`src/rtl/me_pkg.sv`:
```
// Shared motion-estimation constants: pixel/word sizes, reference walk geometry, fetch FSM states.
// Latency: none (types and constants only).
// Backpressure: n/a.
package me_pkg;

    localparam int PIX_W    = 8;
    localparam int WORD_PIX = 8;
    localparam int WORD_W   = PIX_W * WORD_PIX;

    // Reference-frame walk geometry, shared with the SRAM bank and current-block buffer
    localparam int REF_WORDS_PER_STRIP = 23;
    localparam int REF_STRIPS_PER_BAND = 482;
    localparam int REF_BANDS           = 30;
    localparam int REF_BAND_ROWS       = 16;
    localparam int REF_STRIDE          = 482;
    localparam int REF_AW              = 20;

    typedef enum logic {
        FILL   = 1'b0,
        STREAM = 1'b1
    } fetch_state_t;

endpackage

```
`src/rtl/ref_fifo.sv`:
```
// Synchronous show-ahead FIFO; head word is visible on rdata whenever not empty, zero when empty.
// Latency: a pushed word reaches rdata one cycle after its push edge.
// Backpressure: pop on empty is ignored; push on full is ignored unless a pop frees the slot.
module ref_fifo #(
    parameter int DEPTH = 8,
    parameter int W     = 64
) (
    input  logic                       clk,
    input  logic                       rst,
    input  logic                       push,
    input  logic [W-1:0]               wdata,
    input  logic                       pop,
    output logic [W-1:0]               rdata,
    output logic [$clog2(DEPTH):0]     occ,
    output logic                       empty,
    output logic                       full
);

    localparam int PW = $clog2(DEPTH);

    logic [W-1:0]  mem [DEPTH];
    logic [PW-1:0] wr_ptr;
    logic [PW-1:0] rd_ptr;
    logic          do_push;
    logic          do_pop;

    assign empty   = (occ == '0);
    assign full    = (occ == (PW+1)'(DEPTH));
    assign do_pop  = pop & ~empty;
    assign do_push = push & (~full | do_pop);
    assign rdata   = empty ? '0 : mem[rd_ptr];

    // Storage write; contents need no reset since occ guards the head
    always_ff @(posedge clk) begin
        if (do_push) begin
            mem[wr_ptr] <= wdata;
        end
    end

    // Pointers and occupancy; power-of-two depth lets pointers wrap naturally
    always_ff @(posedge clk) begin
        if (rst) begin
            wr_ptr <= '0;
            rd_ptr <= '0;
            occ    <= '0;
        end else begin
            if (do_push) begin
                wr_ptr <= wr_ptr + 1'b1;
            end
            if (do_pop) begin
                rd_ptr <= rd_ptr + 1'b1;
            end
            case ({do_push, do_pop})
                2'b10:   occ <= occ + 1'b1;
                2'b01:   occ <= occ - 1'b1;
                default: occ <= occ;
            endcase
        end
    end

endmodule

```
`src/rtl/ref_fetch.sv`:
```
// Reference-pixel prefetcher: walks the frame in vertical strips, reads words from memory, feeds the SRAM bank.
// Latency: rvalid to ref_in 1 cycle; mem_req/mem_addr registered; primed 1 cycle after the filling push.
// Backpressure: none from the bank; memory reads are credit-limited so occ + outstanding never exceeds DEPTH.
module ref_fetch
    import me_pkg::*;
#(
    parameter int WORDS_PER_STRIP = REF_WORDS_PER_STRIP,
    parameter int STRIPS_PER_BAND = REF_STRIPS_PER_BAND,
    parameter int BANDS           = REF_BANDS,
    parameter int BAND_ROWS       = REF_BAND_ROWS,
    parameter int STRIDE          = REF_STRIDE,
    parameter int AW              = REF_AW,
    parameter int DEPTH           = 8,
    parameter int PRIME_LVL       = 6
) (
    input  logic              clk,
    input  logic              rst,
    input  logic              read_en,
    output logic [WORD_W-1:0] ref_in,
    output logic              primed,
    output logic              mem_req,
    output logic [AW-1:0]     mem_addr,
    input  logic              mem_ack,
    input  logic              mem_rvalid,
    input  logic [WORD_W-1:0] mem_rdata,
    output logic              frame_done,
    output logic              underflow
);

    localparam int CW = $clog2(DEPTH) + 1;
    localparam int RW = (WORDS_PER_STRIP > 1) ? $clog2(WORDS_PER_STRIP) : 1;
    localparam int SW = (STRIPS_PER_BAND > 1) ? $clog2(STRIPS_PER_BAND) : 1;
    localparam int BW = (BANDS > 1) ? $clog2(BANDS) : 1;

    localparam logic [RW-1:0] R_LAST    = RW'(WORDS_PER_STRIP - 1);
    localparam logic [SW-1:0] S_LAST    = SW'(STRIPS_PER_BAND - 1);
    localparam logic [BW-1:0] B_LAST    = BW'(BANDS - 1);
    localparam logic [AW-1:0] ROW_STEP  = AW'(STRIDE);
    localparam logic [AW-1:0] BAND_STEP = AW'(BAND_ROWS * STRIDE);
    localparam logic [CW-1:0] PRIME_OCC = CW'(PRIME_LVL);
    localparam logic [CW:0]   CREDITS   = (CW+1)'(DEPTH);

    // Walk position; strip_base/band_base hold the first-row address of the
    // current strip and band so every step is an add, never a multiply
    logic [RW-1:0] r;
    logic [SW-1:0] s;
    logic [BW-1:0] b;
    logic [AW-1:0] strip_base;
    logic [AW-1:0] band_base;

    logic [CW-1:0] occ;
    logic [CW-1:0] outstanding;
    logic [CW-1:0] occ_next;
    logic [CW-1:0] out_next;
    logic [CW:0]   inflight_next;
    logic          empty;
    logic          full;
    logic          accept;
    logic          pop_ok;
    logic          push_ok;
    fetch_state_t  state;

    assign accept  = mem_req & mem_ack;
    assign pop_ok  = read_en & ~empty;
    assign push_ok = mem_rvalid & (~full | pop_ok);

    ref_fifo #(
        .DEPTH (DEPTH),
        .W     (WORD_W)
    ) u_fifo (
        .clk   (clk),
        .rst   (rst),
        .push  (mem_rvalid),
        .wdata (mem_rdata),
        .pop   (read_en),
        .rdata (ref_in),
        .occ   (occ),
        .empty (empty),
        .full  (full)
    );

    // Post-edge occupancy and in-flight count, used for the credit and priming decisions
    always_comb begin
        occ_next = occ;
        out_next = outstanding;
        case ({push_ok, pop_ok})
            2'b10:   occ_next = occ + 1'b1;
            2'b01:   occ_next = occ - 1'b1;
            default: occ_next = occ;
        endcase
        case ({accept, mem_rvalid})
            2'b10:   out_next = outstanding + 1'b1;
            2'b01:   out_next = outstanding - 1'b1;
            default: out_next = outstanding;
        endcase
        inflight_next = {1'b0, occ_next} + {1'b0, out_next};
    end

    // Credit tracking: request only while every possible return has a FIFO slot
    always_ff @(posedge clk) begin
        if (rst) begin
            outstanding <= '0;
            mem_req     <= 1'b0;
            underflow   <= 1'b0;
        end else begin
            outstanding <= out_next;
            mem_req     <= (inflight_next < CREDITS);
            if (read_en & empty & ~mem_rvalid) begin
                underflow <= 1'b1;
            end
        end
    end

    // Address walk: row, then strip, then band; wrap to the frame origin after the last word
    always_ff @(posedge clk) begin
        if (rst) begin
            r          <= '0;
            s          <= '0;
            b          <= '0;
            strip_base <= '0;
            band_base  <= '0;
            mem_addr   <= '0;
            frame_done <= 1'b0;
        end else begin
            frame_done <= 1'b0;
            if (accept) begin
                if (r != R_LAST) begin
                    r        <= r + 1'b1;
                    mem_addr <= mem_addr + ROW_STEP;
                end else begin
                    r <= '0;
                    if (s != S_LAST) begin
                        s          <= s + 1'b1;
                        strip_base <= strip_base + AW'(1);
                        mem_addr   <= strip_base + AW'(1);
                    end else begin
                        s <= '0;
                        if (b != B_LAST) begin
                            b          <= b + 1'b1;
                            band_base  <= band_base + BAND_STEP;
                            strip_base <= band_base + BAND_STEP;
                            mem_addr   <= band_base + BAND_STEP;
                        end else begin
                            b          <= '0;
                            band_base  <= '0;
                            strip_base <= '0;
                            mem_addr   <= '0;
                            frame_done <= 1'b1;
                        end
                    end
                end
            end
        end
    end

    // Fill/stream FSM: primed latches once the buffer first reaches the priming level
    always_ff @(posedge clk) begin
        if (rst) begin
            state  <= FILL;
            primed <= 1'b0;
        end else begin
            case (state)
                FILL: begin
                    if (occ_next >= PRIME_OCC) begin
                        state  <= STREAM;
                        primed <= 1'b1;
                    end
                end
                STREAM: begin
                    primed <= 1'b1;
                end
                default: begin
                    state  <= FILL;
                    primed <= 1'b0;
                end
            endcase
        end
    end

endmodule

```
`config.mk`:
```
export PLATFORM = ihp-sg13g2
export DESIGN_NAME = ref_fetch
export DESIGN_NICKNAME = d
export VERILOG_FILES = /design/src/rtl/me_pkg.sv /design/src/rtl/ref_fifo.sv /design/src/rtl/ref_fetch.sv
export SDC_FILE = /design/constraint.sdc
export NUM_CORES = 1
export LEC_CHECK = 0
export BUFFER_PORTS_ARGS = -buffer_cell sg13g2_buf_2
export CELL_PAD_IN_SITES_DETAIL_PLACEMENT = 1
export CELL_PAD_IN_SITES_GLOBAL_PLACEMENT = 1
export CORE_MARGIN = 17
export CORE_UTILIZATION = 45
export DETAILED_ROUTE_END_ITERATION = 7
export PLACE_DENSITY = 0.79
export SLEW_MARGIN = 20
export SYNTH_ARGS = -nofsm -noshare
export SYNTH_HDL_FRONTEND = slang
export SYNTH_SLANG_ARGS = --single-unit
```
`constraint.sdc`:
```
create_clock -name clk -period 1.7 [get_ports clk]
set_input_delay 0.34 -clock clk [delete_from_list [all_inputs] [get_ports clk]]
set_output_delay 0.34 -clock clk [all_outputs]
set_load 0.02 [all_outputs]
```
==> metrics.csv, run 1 <==
metric,value,unit
muxShareOfSynthArea,0.262,
final_hold_viol_count,0,
seq_area_frac_synth,0.551,
startpoint_type,flip-flop,
violations,"max-fanout violations, negative setup slack",
drt_first_pass_iters,5,
holdCritStartpoint,rst,
final_area,0.0681,sq mm
drv_slew,0,
total_power,40.1,mW
nets,3214,
drt_iter0_markers,777,
synth-seq-cells,613,
holdWs,205,ps
diodes,0,
finalSetupTns,-256,ps
cts_sinks,613,
gp_congestion,0.493,
synthToLayoutAreaGrowth,24.9,%
hold_class,in2reg,
final_common_cell,tiehi,
dpl_worst_slack,-154,ps
fillers,6753,
syn_area_per_cell,24.1,sq um
place_inst,3000,
grt_pass1_wl,160000,um
die_h,382,um
finClkSkew,12.3,ps
yosysTopAreaCellShare,0.551,
pwr_density_cell,589,mW/mm^2
clock.fmax,576,MHz
final_cell_mix,"tiehi, dfrbpq_1, mux2_1",
clk_pin_slew,20,ps
die_w,382,um
row_count,91,
synth-compound-area-share,0.0363,
drive_above_1_share,0.175,
grt_usage,0.0921,
grt_pass1_vias,21000,
cap_viol_max_count,0,
timing.rr.start,u_fifo.occ[0]$_SDFF_PP0_,
synthCells,2264,
ant_nets,0,
h-tree-depth,4,
grt_max_degree,17,
die_area,0.146,sq mm
synthTopCellsByArea,"dfrbpq_1, mux2_1, mux4_1",
ys_warn_count,1,
cts-hold-fix-buffers,0,
rsz0062_at_grt,yes,
worst_pin_slew,344,ps
drc,0,
initial_utilization,0.456,
leakage,3510,nW
fin_ws,-35.3,ps
grt_remaining_overflow,0,
critical_path_class,reg2out,
antenna_found_initial,0,
dpl.hpwl,77000,um
io-pin-count,157,
stdcell_count,3147,
synth_comb_area_leader,multiplexers,
status,"complete, but fails checks",
worst_ir_drop_vdd,0.0130,V
routedWlPerCell,33.5,um
clock_latency,340,ps
drv_fanout,1,
period_needed,1740,ps
port_buffers,156,
cts.path.max_buffers,3,
vias,18900,
vias_per_cell,5.99,
max_slew_margin,0.863,
cp.required,1360,ps
end_kind,primary output,
cp_data_arrival_time,1400,ps
final_util,0.570,
taps,0,
placed_area,0.0607,sq mm
synth-simple-area-share,0.0680,
cts_root_buffer,buf_16,
critPathMaxFanout,8,
synth_area,0.0545,sq mm
synth_xor_area_frac,0.0184,
setup_viol,14,
yosysTopAreaCell,dfrbpq_1,
numCtsBuffers,94,
synth_cell_types,35,
finalWirelength,105000,um
core-area,0.120,sq mm
cts_tree,built,
fin_crit_sh,1.02,
## state kept, by name, summed over array words and instances (netlist names), named ones only
| signal | cells |
|---|---|
| b | 5 |
| band_base | 20 |
| frame_done | 1 |
| mem_addr | 20 |
| mem_req | 1 |
| outstanding | 4 |
| primed | 1 |
| r | 5 |
| s | 9 |
| state | 1 |
| strip_base | 20 |
| u_fifo.mem | 512 |
| u_fifo.occ | 4 |
| u_fifo.rd_ptr | 3 |
| u_fifo.wr_ptr | 3 |
| underflow | 1 |
## per-layer routing
metal   track usage  part of all wire  routed length (um)  vias up
Metal5            0                 0                   0        -
Metal4     0.000200             0.011                1190        0
Metal3        0.142              0.42               43700      195
Metal2        0.235              0.57               60400     8890
Metal1            -                 -                   -     9771
## cell families after synthesis
family                    count (synthesis)
AOI/OAI and AO/OA                       203
xor gates and xnor gates                 69
buffers and inverters                   309
DFF                                     613
muxes                                   647
other                                     1
and+or+nand+nor                         422
## cell type report
cell class              instances  area [sq um]  share of cell area
inverters                      27           147             0.00216
tie cells                     613          4450              0.0653
flip-flops and latches        613         30000               0.441
multi-input cells            1341         21400               0.314
clock buffers                  98          4420              0.0650
repair buffers                455          7650               0.112
## worst max-delay path: stages, from the launching register on
cell	delay (ps)
dfrbpq_2	250
buf_8	110
buf_16	90
buf_16	80
mux4_1	210
nand2b_1	90
a21oi_2	130
buf_8	110
## synth_stat cells
cell type and count:
or4_1 2, dfrbpq_1 613, inv_1 27, nor4_2 4
and3_1 8, xor2_1 36, and4_1 7, a221oi_1 8
mux4_1 128, buf_4 26, nor2_1 71, buf_1 148
and2_1 32, nor2b_1 14, or3_2 1, xnor2_1 33
nand2_1 112, a22oi_1 25, a21oi_1 104, nor3_2 1
nand2b_1 77, a21o_1 14, o21ai_1 52, nand3b_1 5
nand3_1 43, buf_8 64, nor4_1 3, nor2_2 2
buf_2 44, nor3_1 16, or3_1 2, or2_1 4
tiehi 1, mux2_1 519, nand4_1 18
## timing repair
action | CTS | global route
pin swaps | 28 | 29
resized for setup | 143 | 133
setup buffers | 16 | 35
setup endpoints to repair | 156 | 276
## worst paths after layout
| kind | end | slack [ps] | depth (start not counted) |
|---|---|---|---|
| worst max register to register | u_fifo.mem[2][56]$_DFFE_PP_ | 30 | 10 |
| worst min register to register | band_base[4]$_SDFFE_PP0P_ | 280 | 1 |
| worst max-delay path | ref_in[16] | -40 | 7 |
| worst min-delay path | strip_base[17]$_SDFFE_PP0P_ | 200 | 2 |
## where the power goes
| group | internal, mW | switching (mW) |
|---|---|---|
| combinational | 2.48 | 1.68 |
| sequential | 22.4 | 0.838 |
| clock | 8.33 | 4.36 |
| total | 33.2 | 6.88 |
Note: power is estimated with default switching activity, not from simulation.
==> inputs of run 2 (changes only) <==
--- a/config.mk
+++ b/config.mk
@@ -11,6 +11,7 @@
 export CORE_MARGIN = 17
 export CORE_UTILIZATION = 45
 export DETAILED_ROUTE_END_ITERATION = 7
+export GPL_TIMING_DRIVEN = 0
 export PLACE_DENSITY = 0.79
 export SLEW_MARGIN = 20
 export SYNTH_ARGS = -nofsm -noshare
==> run 2 against run 1 <==
Compared with the run above:
- the flow still finishes with violations (max-fanout violations, negative setup slack)
- sequential power is essentially flat
- worst setup slack lost 75 ps
- critical path depth up 1
- design area rose by 1.1%
- sequential share of layout area down 0.46 points
- combinational power up 1%
==> metrics.csv, run 2 (synthesized netlist as in run 1, its figures left out) <==
metric,value,unit
status,"complete, but fails checks",
violations,"max-fanout violations, negative setup slack",
drt_first_pass_iters,5,
port_buffers,90,
top_register,u_fifo.mem,
leakage,3470,nW
cts_sinks,613,
pwr_density_cell,583,mW/mm^2
ant_nets,0,
clk_pin_slew,30,ps
grt_pass1_vias,21500,
cts_tree,built,
row_count,91,
vias_per_cell,6.00,
diodes,0,
die_w,382,um
final_hold_viol_count,0,
grt_pass1_wl,172000,um
drv_slew,0,
taps,0,
io-pin-count,157,
gp_congestion,0.489,
final_common_cell,tiehi,
cap_viol_max_count,0,
cts.path.max_buffers,3,
fin_ws,-110,ps
drt_iter0_markers,843,
finalSetupTns,-2130,ps
die_area,0.146,sq mm
holdCritStartpoint,rst,
finClkSkew,12.4,ps
grt_remaining_overflow,0,
grt_usage,0.102,
worst_pin_slew,337,ps
end_kind,primary output,
setup_viol,54,
startpoint_type,flip-flop,
antenna_found_initial,0,
drv_fanout,1,
critPathMaxFanout,8,
nets,3288,
drive_above_1_share,0.180,
worst_ir_drop_vdd,0.0331,V
core-area,0.120,sq mm
hold_class,in2reg,
fin_crit_sh,1.06,
multiInputGateArea,0.0214,sq mm
routedWlPerCell,36.2,um
grt_max_degree,17,
numCtsBuffers,94,
h-tree-depth,4,
die_h,382,um
largest_register_ffs,512,
vias,19300,
period_needed,1810,ps
cts_root_buffer,buf_16,
initial_utilization,0.456,
drc,0,
max_slew_margin,0.865,
critical_path_class,reg2out,
cts-hold-fix-buffers,0,
finalWirelength,117000,um
regArea,0.0300,sq mm
timing.rr.start,u_fifo.occ[0]$_SDFF_PP0_,
rsz0062_at_grt,yes,
final_cell_mix,"tiehi, dfrbpq_1, mux2_1",
fillers,6788,
cp.required,1360,ps
dpl.hpwl,85500,um
clock.fmax,552,MHz
cp_data_arrival_time,1470,ps
clock_latency,340,ps
synthToLayoutAreaGrowth,26.2,%
total_power,40.1,mW
-- run 2: layout make-up --
| type | instances | area share |
|---|---|---|
| Multi-Input combinational cell | 1341 | 0.311 |
| Timing Repair Buffer | 255 | 0.0647 |
| Clock buffer | 98 | 0.0643 |
| Tie cell | 613 | 0.0647 |
| Inverter | 27 | 0.00214 |
| Buffer | 274 | 0.0564 |
| Sequential cell | 613 | 0.437 |
-- run 2: worst paths after layout --
path         cells past startpoint                          end  slack (ps)
min reg2reg                      1    band_base[3]$_SDFFE_PP0P_         280
min                              3             state$_SDFF_PP0_         230
max reg2reg                     11  u_fifo.mem[5][62]$_DFFE_PP_          80
max                              8                   ref_in[13]        -110
-- run 2: repair_timing --
action,CTS,global route
setup endpoints to repair,567,372
gates resized for setup,407,105
setup buffers,16,18
pin swaps,38,33
-- run 2: per-stage QoR --
step,util,setup WS [ps],cell area (sq um),hold WS [ps],std cells
floorplan,-,231,59000,255,2876
global placement,0.500,-351,59800,271,2966
detailed placement,0.508,-964,60700,277,3097
CTS,0.568,-127,67800,179,3206
global route,0.576,-220,68800,178,3221
finish,0.576,-110,68800,231,3221
-- run 2: power by group --
part / total (mW) / internal, mW / switching (mW)
registers: 23.2 / 22.4 / 0.799
clock network: 12.7 / 8.33 / 4.38
logic: 4.20 / 2.45 / 1.75
-- run 2: routing by layer --
metal	up-vias	track usage	wire length, um
Metal5	-	0	7
Metal4	4	0.000571	1390
Metal1	9946	-	-
Metal2	9189	0.258	66100
Metal3	200	0.157	49100
-- run 2: worst max-delay path: stages, from the launching register on --
cell and delay [ps]:
dfrbpq_2 250, buf_16 130, buf_8 80, buf_16 70, buf_16 80, mux4_1 220
nand2_2 60, a21oi_2 140, buf_8 110
==> inputs of run 3 (changes only) <==
--- a/config.mk
+++ b/config.mk
@@ -5,6 +5,7 @@
 export SDC_FILE = /design/constraint.sdc
 export NUM_CORES = 1
 export LEC_CHECK = 0
+export ABC_AREA = 1
 export BUFFER_PORTS_ARGS = -buffer_cell sg13g2_buf_2
 export CELL_PAD_IN_SITES_DETAIL_PLACEMENT = 1
 export CELL_PAD_IN_SITES_GLOBAL_PLACEMENT = 1
@@ -12,7 +13,7 @@
 export CORE_UTILIZATION = 45
 export DETAILED_ROUTE_END_ITERATION = 7
 export GPL_TIMING_DRIVEN = 0
-export PLACE_DENSITY = 0.79
+export PLACE_DENSITY = 0.84
 export SLEW_MARGIN = 20
 export SYNTH_ARGS = -nofsm -noshare
 export SYNTH_HDL_FRONTEND = slang
==> run 3 against run 2 <==
Compared with the run above:
- largest power group unchanged
- combinational power rose by 100%
- total power grew 12%
- utilization is 7.7 points higher
- cell count up 42%
- die area decreased by 2.7%
- sequential share of layout area shrank 4.1 points
- area after synthesis down 3.0%
- register-to-register slack got worse by 360 ps
- clock-buffer cell count is the same
- the flow still finishes with violations (max-fanout violations, negative setup slack)
==> metrics.csv, run 3 <==
metric,value,unit
leakage,2670,nW
die_w,377,um
syn_area_per_cell,15.9,sq um
cts-hold-fix-buffers,0,
grt_remaining_overflow,0,
holdWs,283,ps
taps,0,
cpPeakStageDelay,270,ps
cts_sinks,613,
routedWlPerCell,39.4,um
fin_crit_sh,1.22,
synth_cell_types,31,
h-tree-depth,4,
crit_chain,"inv_8, buf_16, buf_1, buf_8, buf_16, o21ai_1, o21ai_1, o21ai_1, a21oi_2, buf_8",
hold_class,reg2reg,
initial_utilization,0.454,
cp_data_arrival_time,1740,ps
largest_register_ffs,512,
synthCells,3335,
row_count,90,
antenna_found_initial,0,
synthTopCellsByArea,"dfrbpq_1, o21ai_1, nand2_1",
drv_slew,0,
clock.fmax,480,MHz
crit_family,buffers and inverters,
vias,30400,
ant_nets,0,
drc,0,
end_kind,primary output,
cts.path.max_buffers,3,
final_hold_viol_count,0,
critical_path_class,reg2out,
numCtsBuffers,94,
core-area,0.116,sq mm
cts_root_buffer,buf_16,
status,"complete, but fails checks",
cap_viol_max_count,0,
worst_ir_drop_vdd,0.0169,V
synth_common_cells,"o21ai_1, dfrbpq_1, nand2_1, a21oi_1, inv_1",
startpoint_type,flip-flop,
dpl.hpwl,104000,um
clk_pin_slew,30,ps
diodes,0,
final_common_cell,o21ai_1,
critical_path_buf_inv_count,6,
drive_above_1_share,0.217,
grt_max_degree,17,
clock_latency,350,ps
dpl_worst_slack,-1060,ps
nets,4651,
synth.most_common_cell,o21ai_1,
synth-seq-cells,613,
slowest_stage,dfrbpq_2,
pwr_density_cell,593,mW/mm^2
seq_area_frac_synth,0.568,
ys.flop_type,dfrbpq_1,
critPathMaxFanout,8,
synthToLayoutAreaGrowth,43.7,%
finClkSkew,24.3,ps
cp.required,1360,ps
violations,"max-fanout violations, negative setup slack",
rsz0062_at_grt,yes,
critical_path.most_common_cell,o21ai_1,
grt_pass1_wl,213000,um
finalWirelength,181000,um
die_area,0.142,sq mm
die_h,377,um
final_cell_mix,"o21ai_1, tiehi, dfrbpq_1",
worst_pin_slew,313,ps
fillers,7129,
grt_pass1_vias,27400,
gp_congestion,0.480,
drt_iter0_markers,2631,
drv_fanout,1,
synth_area,0.0529,sq mm
ys_warn_count,1,
vias_per_cell,6.63,
yosysTopAreaCellShare,0.568,
fin_ws,-382,ps
period_needed,2080,ps
drt_first_pass_iters,5,
yosysTopAreaCell,dfrbpq_1,
max_slew_margin,0.875,
total_power,45.1,mW
port_buffers,155,
io-pin-count,157,
grt_usage,0.129,
top_register,u_fifo.mem,
cts_tree,built,
setup_viol,350,
-- run 3: through the flow --
step                cells  setup TNS [ps]  cell area [sq um]   util
floorplan            3947               0              57300      -
global placement     4102         -163460              58700  0.505
detailed placement   4327         -275440              60400  0.519
CTS                  4473          -16080              68700  0.590
global route         4584         -104890              76000  0.653
finish               4584          -46110              76000  0.653
-- run 3: final cells by class --
type / count / area (sq um) / area share
multi-input cells: 2170 / 20500 / 0.269
repair buffers: 551 / 10300 / 0.136
flip-flops and latches: 613 / 30100 / 0.395
clock buffers: 98 / 4420 / 0.0582
inverters: 295 / 1670 / 0.0220
plain buffers: 244 / 4590 / 0.0604
tie cells: 613 / 4450 / 0.0585
-- run 3: final timing paths --
check                           depth (start not counted)                      start  slack (ps)                          end
worst max-delay path                                   10                  flip-flop        -380                    ref_in[7]
worst min-delay path                                    1  band_base[2]$_SDFFE_PP0P_         280    band_base[2]$_SDFFE_PP0P_
worst max register to register                         19   u_fifo.occ[0]$_SDFF_PP0_        -280  u_fifo.mem[3][36]$_DFFE_PP_
worst min register to register                          1  band_base[2]$_SDFFE_PP0P_         280    band_base[2]$_SDFFE_PP0P_
-- run 3: kinds of logic (layout without fill, tap and decap cells) --
group                     after synthesis  after routing  share of synthesized area
and+or+nand+nor                       941            941                      0.138
buffers and inverters                 551           1188                     0.0663
AOI/OAI and AO/OA                    1136           1136                      0.198
xor gates and xnor gates               28             28                    0.00768
muxes                                  65             65                     0.0223
other                                   1            613                   0.000137
DFF                                   613            613                      0.568
-- run 3: power breakdown --
group / switching, mW / internal (mW) / total [mW]
combinational: 4.90 / 3.59 / 8.48
clock: 4.80 / 8.34 / 13.1
sequential: 0.982 / 22.4 / 23.4
-- run 3: what timing repair did --
item,in CTS,in global routing
setup buffers,54,127
pin swaps,96,131
resized for setup,649,770
endpoints found under the setup margin,606,605
-- run 3: per-layer routing --
metal	vias to the layer above	wire length (um)	global-route usage
Metal1	13500	-	-
Metal2	15000	94600	0.328
Metal3	1873	69100	0.199
Metal4	18	16900	0.00221
Metal5	-	106	0
